<file path="config.mk">
export PLATFORM = asap7
export DESIGN_NAME = lsu_mem_master_flat
export DESIGN_NICKNAME = d
export VERILOG_FILES = /design/src/rtl/lsu_mem_master_if.sv /design/src/rtl/lsu_mem_master.sv /design/src/flat_wrapper.sv
export SDC_FILE = /design/constraint.sdc
export NUM_CORES = 1
export LEC_CHECK = 0
export BUFFER_PORTS_ARGS = -buffer_cell BUFx2_ASAP7_75t_R
export CAP_MARGIN = 20
export CORE_MARGIN = 3
export CORE_UTILIZATION = 57
export CORNER = TC
export DETAILED_ROUTE_END_ITERATION = 6
export PLACE_DENSITY_LB_ADDON = 0.1
export SLEW_MARGIN = 20
export SYNTH_ARGS = -nofsm -noshare
export SYNTH_HDL_FRONTEND = slang
export SYNTH_SLANG_ARGS = --single-unit
export TNS_END_PERCENT = 10
</file>
<file path="constraint.sdc">
# times in ps, capacitances in fF
create_clock -name clk -period 710 [get_ports clk]
set_clock_uncertainty 20 [all_clocks]
set_input_delay 71 -clock clk [delete_from_list [all_inputs] [get_ports clk]]
set_output_delay 71 -clock clk [all_outputs]
set_load 0.5 [all_outputs]
</file>
<file path="src/rtl/lsu_mem_master_if.sv">
// ----------------------------------------------------------------------------
// lsu_mem_master_if
//   Bundles the load/store request/response handshake and the data-memory
//   port of lsu_mem_master.
//
//   Request  : req_valid, req_ready, req_we, req_size, req_unsigned,
//              req_addr, req_wdata
//   Response : resp_valid, resp_rdata, resp_err
//   Memory   : mem_address (word index), mem_dataW, mem_isWmem, mem_dataR
//
//   modport master : the load/store unit itself
//   modport slave  : the requester plus data memory on the other side
// ----------------------------------------------------------------------------
interface lsu_mem_master_if;
  logic        req_valid;
  logic        req_ready;
  logic        req_we;
  logic [1:0]  req_size;
  logic        req_unsigned;
  logic [31:0] req_addr;
  logic [31:0] req_wdata;

  logic        resp_valid;
  logic [31:0] resp_rdata;
  logic        resp_err;

  logic [31:0] mem_address;
  logic [31:0] mem_dataW;
  logic        mem_isWmem;
  logic [31:0] mem_dataR;

  modport master (
    input  req_valid, req_we, req_size, req_unsigned, req_addr, req_wdata,
    input  mem_dataR,
    output req_ready, resp_valid, resp_rdata, resp_err,
    output mem_address, mem_dataW, mem_isWmem
  );

  modport slave (
    output req_valid, req_we, req_size, req_unsigned, req_addr, req_wdata,
    output mem_dataR,
    input  req_ready, resp_valid, resp_rdata, resp_err,
    input  mem_address, mem_dataW, mem_isWmem
  );
endinterface

</file>
<file path="src/rtl/lsu_mem_master.sv">
// ----------------------------------------------------------------------------
// lsu_mem_master
//   Load/store initiator for a word-wide data memory with combinational read
//   and clock-edge write. Takes one byte/half/word request at a time, turns it
//   into word-aligned accesses (read-modify-write for sub-word stores) and
//   returns sign- or zero-extended load data. Little-endian lanes.
//
//   Ports:
//     clk   : clock, rising edge
//     rstn  : synchronous reset, active HIGH (1 = reset)
//     bus   : lsu_mem_master_if.master (request, response, memory port)
//     stat_loads/stat_stores/stat_errs : completed-response counters,
//                                        present only with LSU_STATS_EN
//
//   Parameter MEM_DEPTH_LOG2 : word-index width; higher address bits ignored.
//   Optional macro LSU_STATS_EN adds the statistics counters.
// ----------------------------------------------------------------------------
module lsu_mem_master #(
  parameter int MEM_DEPTH_LOG2 = 8
) (
  input  logic             clk,
  input  logic             rstn,
  lsu_mem_master_if.master bus
`ifdef LSU_STATS_EN
  ,
  output logic [15:0]      stat_loads,
  output logic [15:0]      stat_stores,
  output logic [15:0]      stat_errs
`endif
);

  typedef enum logic [1:0] {
    IDLE = 2'd0,
    RD   = 2'd1,
    WR   = 2'd2,
    RESP = 2'd3
  } state_t;

  state_t      state_reg, state_next;
  logic        we_reg, we_next;
  logic [1:0]  size_reg, size_next;
  logic        uns_reg, uns_next;
  logic [1:0]  lane_reg, lane_next;
  logic [15:0] wdata_reg, wdata_next;
  logic [31:0] address_reg, address_next;
  logic [31:0] dataw_reg, dataw_next;
  logic [31:0] rdata_reg, rdata_next;
  logic        err_reg, err_next;

  logic        req_err;
  logic [31:0] req_index;
  logic [31:0] shifted;
  logic [7:0]  ld_byte;
  logic [15:0] ld_half;
  logic [31:0] load_data;
  logic [3:0]  lane_be;
  logic [31:0] merged;
  logic        unused_addr_bits;

  // Word index; upper address bits fold away so accesses wrap.
  assign req_index        = {{(32-MEM_DEPTH_LOG2){1'b0}}, bus.req_addr[MEM_DEPTH_LOG2+1:2]};
  assign unused_addr_bits = ^bus.req_addr[31:MEM_DEPTH_LOG2+2];

  always_comb begin
    req_err = 1'b0;
    case (bus.req_size)
      2'b01:   req_err = bus.req_addr[0];
      2'b10:   req_err = |bus.req_addr[1:0];
      2'b11:   req_err = 1'b1;
      default: req_err = 1'b0;
    endcase
  end

  // Load lane extraction from the word currently on mem_dataR.
  assign shifted = bus.mem_dataR >> {lane_reg, 3'b000};
  assign ld_byte = shifted[7:0];
  assign ld_half = lane_reg[1] ? bus.mem_dataR[31:16] : bus.mem_dataR[15:0];

  always_comb begin
    load_data = bus.mem_dataR;
    case (size_reg)
      2'b00:   load_data = uns_reg ? {24'h0, ld_byte} : {{24{ld_byte[7]}}, ld_byte};
      2'b01:   load_data = uns_reg ? {16'h0, ld_half} : {{16{ld_half[15]}}, ld_half};
      default: load_data = bus.mem_dataR;
    endcase
  end

  // Read-modify-write merge: only sub-word stores pass through RD, so the
  // enables only need to cover byte and half sizes.
  assign lane_be = (size_reg == 2'b00) ? (4'b0001 << lane_reg)
                                       : (lane_reg[1] ? 4'b1100 : 4'b0011);

  genvar gi;
  generate
    for (gi = 0; gi < 4; gi++) begin : g_merge
      logic [7:0] src_byte;
      if (gi % 2 == 1) begin : g_odd
        // Odd lanes take the high byte of a halfword, or the sole byte.
        assign src_byte = (size_reg == 2'b00) ? wdata_reg[7:0] : wdata_reg[15:8];
      end else begin : g_even
        assign src_byte = wdata_reg[7:0];
      end
      assign merged[8*gi +: 8] = lane_be[gi] ? src_byte : bus.mem_dataR[8*gi +: 8];
    end
  endgenerate

  always_comb begin
    state_next   = state_reg;
    we_next      = we_reg;
    size_next    = size_reg;
    uns_next     = uns_reg;
    lane_next    = lane_reg;
    wdata_next   = wdata_reg;
    address_next = address_reg;
    dataw_next   = dataw_reg;
    rdata_next   = rdata_reg;
    err_next     = err_reg;
    case (state_reg)
      IDLE: begin
        if (bus.req_valid) begin
          we_next      = bus.req_we;
          size_next    = bus.req_size;
          uns_next     = bus.req_unsigned;
          lane_next    = bus.req_addr[1:0];
          wdata_next   = bus.req_wdata[15:0];
          address_next = req_index;
          rdata_next   = 32'h0;
          err_next     = req_err;
          if (req_err) begin
            state_next = RESP;
          end else if (bus.req_we && bus.req_size == 2'b10) begin
            dataw_next = bus.req_wdata;
            state_next = WR;
          end else begin
            state_next = RD;
          end
        end
      end
      RD: begin
        if (we_reg) begin
          dataw_next = merged;
          state_next = WR;
        end else begin
          rdata_next = load_data;
          state_next = RESP;
        end
      end
      WR:      state_next = RESP;
      RESP:    state_next = IDLE;
      default: state_next = IDLE;
    endcase
  end

  always_ff @(posedge clk) begin
    if (rstn) begin
      state_reg   <= IDLE;
      we_reg      <= 1'b0;
      size_reg    <= 2'b00;
      uns_reg     <= 1'b0;
      lane_reg    <= 2'b00;
      wdata_reg   <= 16'h0;
      address_reg <= 32'h0;
      dataw_reg   <= 32'h0;
      rdata_reg   <= 32'h0;
      err_reg     <= 1'b0;
    end else begin
      state_reg   <= state_next;
      we_reg      <= we_next;
      size_reg    <= size_next;
      uns_reg     <= uns_next;
      lane_reg    <= lane_next;
      wdata_reg   <= wdata_next;
      address_reg <= address_next;
      dataw_reg   <= dataw_next;
      rdata_reg   <= rdata_next;
      err_reg     <= err_next;
    end
  end

  assign bus.req_ready   = (state_reg == IDLE);
  assign bus.resp_valid  = (state_reg == RESP);
  assign bus.resp_rdata  = rdata_reg;
  assign bus.resp_err    = err_reg;
  assign bus.mem_address = address_reg;
  assign bus.mem_dataW   = dataw_reg;
  // Reset gates the write so a store caught in WR never reaches memory.
  assign bus.mem_isWmem  = (state_reg == WR) && !rstn;

`ifdef LSU_STATS_EN
  logic [15:0] loads_reg, stores_reg, errs_reg;

  always_ff @(posedge clk) begin
    if (rstn) begin
      loads_reg  <= 16'h0;
      stores_reg <= 16'h0;
      errs_reg   <= 16'h0;
    end else if (state_reg == RESP) begin
      if (err_reg)     errs_reg   <= errs_reg + 16'd1;
      else if (we_reg) stores_reg <= stores_reg + 16'd1;
      else             loads_reg  <= loads_reg + 16'd1;
    end
  end

  assign stat_loads  = loads_reg;
  assign stat_stores = stores_reg;
  assign stat_errs   = errs_reg;
`endif

endmodule

</file>
<file path="src/flat_wrapper.sv">
// flat-port wrapper written by rule: the top's interface ports become plain ports
module lsu_mem_master_flat 
#(
  parameter int MEM_DEPTH_LOG2 = 8
)
  (clk, rstn, bus_req_valid, bus_req_we, bus_req_size, bus_req_unsigned, bus_req_addr, bus_req_wdata, bus_mem_dataR, bus_req_ready, bus_resp_valid, bus_resp_rdata, bus_resp_err, bus_mem_address, bus_mem_dataW, bus_mem_isWmem);
  lsu_mem_master_if bus_i ();
  input  logic clk;
  input  logic rstn;
  input wire logic [$bits(bus_i.req_valid)-1:0] bus_req_valid;
  input wire logic [$bits(bus_i.req_we)-1:0] bus_req_we;
  input wire logic [$bits(bus_i.req_size)-1:0] bus_req_size;
  input wire logic [$bits(bus_i.req_unsigned)-1:0] bus_req_unsigned;
  input wire logic [$bits(bus_i.req_addr)-1:0] bus_req_addr;
  input wire logic [$bits(bus_i.req_wdata)-1:0] bus_req_wdata;
  input wire logic [$bits(bus_i.mem_dataR)-1:0] bus_mem_dataR;
  output wire logic [$bits(bus_i.req_ready)-1:0] bus_req_ready;
  output wire logic [$bits(bus_i.resp_valid)-1:0] bus_resp_valid;
  output wire logic [$bits(bus_i.resp_rdata)-1:0] bus_resp_rdata;
  output wire logic [$bits(bus_i.resp_err)-1:0] bus_resp_err;
  output wire logic [$bits(bus_i.mem_address)-1:0] bus_mem_address;
  output wire logic [$bits(bus_i.mem_dataW)-1:0] bus_mem_dataW;
  output wire logic [$bits(bus_i.mem_isWmem)-1:0] bus_mem_isWmem;
  assign bus_i.req_valid = bus_req_valid;
  assign bus_i.req_we = bus_req_we;
  assign bus_i.req_size = bus_req_size;
  assign bus_i.req_unsigned = bus_req_unsigned;
  assign bus_i.req_addr = bus_req_addr;
  assign bus_i.req_wdata = bus_req_wdata;
  assign bus_i.mem_dataR = bus_mem_dataR;
  assign bus_req_ready = bus_i.req_ready;
  assign bus_resp_valid = bus_i.resp_valid;
  assign bus_resp_rdata = bus_i.resp_rdata;
  assign bus_resp_err = bus_i.resp_err;
  assign bus_mem_address = bus_i.mem_address;
  assign bus_mem_dataW = bus_i.mem_dataW;
  assign bus_mem_isWmem = bus_i.mem_isWmem;
  lsu_mem_master #(.MEM_DEPTH_LOG2(MEM_DEPTH_LOG2)) u_core (.clk(clk), .rstn(rstn), .bus(bus_i));
endmodule
</file>
-- Word-level counts from Yosys, hierarchy flattened
Index checks and enable logic that the tools add are counted.
- flip-flop bits (word level): 97
- output and inout bits: 100
- logic and storage cells: 59
- equality and inequality tests: 12
- shift-type cells: 2
- multiplexer cells: 25
- reduce and logical (&&, ||, !) cells: 10
- operator list (kind ; number):
    32-bit two-way mux ; 8
    32-bit case mux with 2 select lines ; 3
    8-bit two-way mux ; 5
    32-bit by 5-bit >> shifter with 8-bit output ; 1
    16-bit two-way mux ; 1
    2-bit == test (second input constant) ; 4
    4-bit two-way mux ; 2
    2-bit case mux with 4 select lines ; 1
    2-bit by 1-bit == test with 1-bit output (second input constant) ; 3
    2-bit two-way mux ; 3
    2-bit inequality test (second input constant) ; 3
    5-bit AND reduction ; 1
    2-bit zero test ; 2
    2-bit by 1-bit inequality test with 1-bit output (second input constant) ; 2
    1-bit by 2-bit left shift with 4-bit output (first input constant) ; 1
    1-bit case mux with 3 select lines ; 1
    3-bit AND reduction ; 1
    1-bit logical AND ; 2
    2-bit AND reduction ; 1
    2-bit nonzero test ; 1
    2-bit OR reduction ; 1
    1-bit zero test ; 1
    1-bit two-way mux ; 1

-- Longest topological paths before layout
- depth after elaboration: 6
- depth in mapped cells: 8
- mapped depth without buffers: 5

-- Least setup slack after synthesis
No wires, ideal clock.
- kind: flip-flop to flip-flop
- from: register u_core.lane_reg[0]
- to: register u_core.rdata_reg[24] (netlist: u_core.bus.resp_rdata[24])
- library setup time: 21.5 ps
- arrival: 244.7 ps
- setup slack: 423.8 ps
- cell stages (with the launch flop): 8
- path buffers: 2
- period minus slack after synthesis: 286.2 ps
- cells stage by stage: DFFHQNx1 BUFx2 NAND2x1 AOI211x1 OR4x2 BUFx3 AO21x1 AOI21x1
- word-level cells in the longest chain between the ends: 5
- RTL lines (element ; line ; RTL):
    from (decl) ; lsu_mem_master.sv:43 ; logic [1:0] lane_reg, lane_next;
    from (signal assigned) ; lsu_mem_master.sv:171 ; lane_reg <= lane_next;
    32-bit by 5-bit >> shifter with 8-bit output ; lsu_mem_master.sv:75 ; assign shifted = bus.mem_dataR >> {lane_reg, 3'b000};
    32-bit two-way mux ; lsu_mem_master.sv:82 ; 2'b00: load_data = uns_reg ? {24'h0, ld_byte} : {{24{ld_byte[7]}}, ld_byte};
    32-bit case mux with 2 select lines ; lsu_mem_master.sv:81 ; case (size_reg)
    32-bit two-way mux ; lsu_mem_master.sv:140 ; if (we_reg) begin
    32-bit case mux with 2 select lines ; lsu_mem_master.sv:118 ; case (state_reg)
    to (signal assigned) ; lsu_mem_master.sv:175 ; rdata_reg <= rdata_next;
    to (decl) ; lsu_mem_master.sv:47 ; logic [31:0] rdata_reg, rdata_next;
Every way passes these cells. The select of a mux whose other input is x is not followed.
A chain may end at the register's enable or synchronous reset.

-- Final worst setup path
- from: register u_core.state_reg[1]
- to: register u_core.dataw_reg[25] (netlist: u_core.bus.mem_dataW[25])
- word-level cells in the longest chain between the ends: 3
- RTL lines (element ; line ; RTL):
    from (decl) ; lsu_mem_master.sv:39 ; state_t state_reg, state_next;
    from (signal assigned) ; lsu_mem_master.sv:167 ; state_reg <= state_next;
    2-bit by 1-bit == test with 1-bit output / 2-bit zero test (equally long branches) ; lsu_mem_master.sv:118 ;
    2-bit by 1-bit inequality test with 1-bit output (no source line) (tied with other cells) ; - ;
    5-bit AND reduction (no source line) ; - ;
    to (signal assigned) ; lsu_mem_master.sv:174 ; dataw_reg <= dataw_next;
    to (decl) ; lsu_mem_master.sv:46 ; logic [31:0] dataw_reg, dataw_next;
Several ways; a longest one is shown, not always the timed one.

==> flow_summary.json <==
{
  "worst_setup_hold_path_clk_slew_ps": 29,
  "yosysUniqueCellTypes": 29,
  "start_kind": "flip-flop",
  "wl_per_cell_um": 2.76,
  "critical-path-max-stage-delay_ps": 133,
  "cts_inserted_buffers": 9,
  "critPathRequiredTime_ps": 744,
  "critPathArrivalTime_ps": 479,
  "criticalPathCategory": "flip-flop to flip-flop",
  "synthesized_area_per_cell_um2": 0.118,
  "synth_ff_type": "DFFHQNx1",
  "critical-path-slowest-cell": "DFFHQNx2",
  "minimum_setup_slack_after_placement_ps": 266,
  "count_of_boundary_i_o_pins": 203,
  "fin_nets": 907,
  "synth.ff_latch_count": 97,
  "total_m3_wirelength_after_detailed_routing_um": 1020,
  "area.growth.synth_to_final_pct": 13.6,
  "cts_max_path_buffers": 2,
  "min_period_over_period": 0.627,
  "half_perimeter_wire_length_of_the_detailed_placement_result_um": 1880,
  "synth.largest_area_cell": "DFFHQNx1",
  "run_status": "completed",
  "most_frequent_cells_in_the_layout": "BUFx2 (157), AO21x1 (117), INVx1 (108), DFFHQNx1 (96), NAND2x1 (52)",
  "clk-insertion-delay-late_ps": 68,
  "clock_sink_count": 97,
  "final_hold_viol_count": 0,
  "clockRootBuffer": "BUFx4",
  "maximum_vdd_drop_mv": 1.88,
  "final_layout_size_suffix_gt1_frac": 0.336,
  "cp-end-kind": "flip-flop",
  "max_slew_violations": 0,
  "final_core_util": 0.669,
  "floorplan_core_area_um2": 139,
  "critPathBufInv": 0,
  "tritoncts": "done",
  "cts.repair.resized": 0,
  "layout.cells.most_common": "BUFx2",
  "route.m4.wl_um": 438,
  "global_route_wire_length_before_repair_um": 3560,
  "critical_path_stages": 5,
  "route.detailed.drc": 0,
  "synthesis.yosys.warnings": 1,
  "min_period_ps": 445,
  "timing.critical_path.fanout_max": 52,
  "top_layer_used": "M5",
  "synthTopCellsByArea": "DFFHQNx1 (35%), AO21x1 (13%), BUFx2 (7.1%)",
  "rsz0062_at_grt": "no",
  "synth-seq-area-share": 0.346,
  "hold_path_class": "input port to flip-flop",
  "post_synth_instance_area_um2": 81.6,
  "critical_path.cell_chain": "AND2x4 -> NAND2x1 -> OAI22x1 -> NOR2x1 -> AO32x1",
  "cts_htree_levels": 3,
  "placement.io_buffers": 156,
  "inserted_diodes": 0,
  "path_delay_family": "simple AND/OR/NAND/NOR gates",
  "static-leakage-power_nw": 80.0,
  "final_critical_path_setup_slack_ps": 265,
  "maximum_number_of_pins_on_one_net_before_global_route_repair": 53,
  "reg2reg_slack_ps": 265,
  "initial_util": 0.589,
  "global_route.overflow_total": 0,
  "nFillCells": 805,
  "finalSetupViolations": 0,
  "firstDrtPassIters": 4,
  "async_flop_share": 0,
  "slew-limit-headroom": 0.271,
  "post_drt_via_cell_ratio": 7.89,
  "timing.reg2reg.worst_path_depth": 5,
  "totalWireLength_um": 2470,
  "final_antenna_net_count": 0,
  "grt_pass1_vias": 6235,
  "multi_input_gate_area_in_the_final_layout_um2": 42.1,
  "drt-initial-drc-count": 270,
  "power.density_mw_per_mm2": 4780,
  "final-seq-area_um2": 28.3,
  "synthDominantCellAreaShare": 0.346,
  "die_h_um": 18.0,
  "die-area_um2": 323,
  "cts_post_setup_buffers_inserted": 0,
  "drv.max_cap_violation_count": 0,
  "timing.fmax_mhz": 2250,
  "gp_routability_congestion": 0.602,
  "placement_rows": 43,
  "die_width_um": 18.0,
  "wirelength_m2_um": 788,
  "post_cts_hold_buffer_count": 0,
  "postSynthCellCount": 694,
  "final.setup.tns_ps": 0,
  "min_delay_path_depth": 2,
  "worstMarginPinSlew_ps": 233,
  "via_count": 7060,
  "track_usage": 0.0883
}
-- cell families (layout without fill, tap and decap cells) --
| group | after synthesis | after routing | share of synthesized area |
|---|---|---|---|
| buffers and inverters | 194 | 286 | 0.138 |
| AOI/OAI and AO/OA | 301 | 301 | 0.404 |
| other | 1 | 24 | 0.000536 |
| DFF | 97 | 97 | 0.346 |
| and+or+nand+nor | 101 | 101 | 0.111 |
-- worst reg2reg max path: cells and delay by family (launching register included) --
kind	cells	stage delay [ps]
AND/OR/NAND/NOR	3	190
flip-flops	1	133
AO/OA/AOI/OAI	2	89
-- layer usage --
metal	global-route usage	vias to the layer above
M3	0.152	656
M4	0.0530	128
M5	0.0523	0
M7	0	-
M1	-	2629
M6	0	0
M2	0.180	3647
-- final timing paths --
path                               end                      from
max           u_core.bus.mem_dataW[25]       u_core.state_reg[1]
min          u_core.bus.mem_address[7]           bus_req_addr[9]
max reg2reg   u_core.bus.mem_dataW[25]       u_core.state_reg[1]
min reg2reg   u_core.bus.mem_dataW[16]  u_core.bus.mem_dataW[16]
-- metrics by stage --
| stage | area, um^2 | hold slack [ps] | std cells | power, mW |
|---|---|---|---|---|
| finish | 92.7 | 11.0 | 895 | 0.443 |
| global route | 92.7 | 5.96 | 895 | 0.457 |
| CTS | 92.7 | 9.38 | 895 | 0.443 |
| detailed placement | 90.5 | 43.5 | 879 | 0.337 |
| global placement | 90.5 | 43.0 | 879 | 0.335 |
| floorplan | 82.7 | 42.9 | 717 | 0.313 |
-- power breakdown --
group / internal [mW] / total (mW) / leakage (nW) / switching (mW)
clock: 0.0561 / 0.112 / 2.90 / 0.0559
sequential: 0.181 / 0.196 / 21.6 / 0.0145
combinational: 0.0651 / 0.136 / 55.5 / 0.0705
-- cell type report --
type | count | area share
repair buffers | 161 | 0.127
clock buffers | 15 | 0.0223
flip-flops and latches | 97 | 0.305
multi-input cells | 402 | 0.454
inverters | 109 | 0.0519
clock inverters | 1 | 0.00126
tie cells | 24 | 0.0113
well taps | 86 | 0.0270
-- cell usage after synthesis (all sizes together), types with 2 or more instances --
library cell  instances
AO21                117
INV                 109
AO221                15
AOI211                2
AOI21                24
OR2                  17
NOR2                  6
OR4                   2
OA211                48
OAI21                 4
BUF                  85
AO32                 47
OR3                  10
AND3                  5
DFFHQN               97
AO22                 24
AO222                 7
AND2                  9
OA21                 10
NAND2                52
No activity file was read; power rests on OpenSTA's default activity.
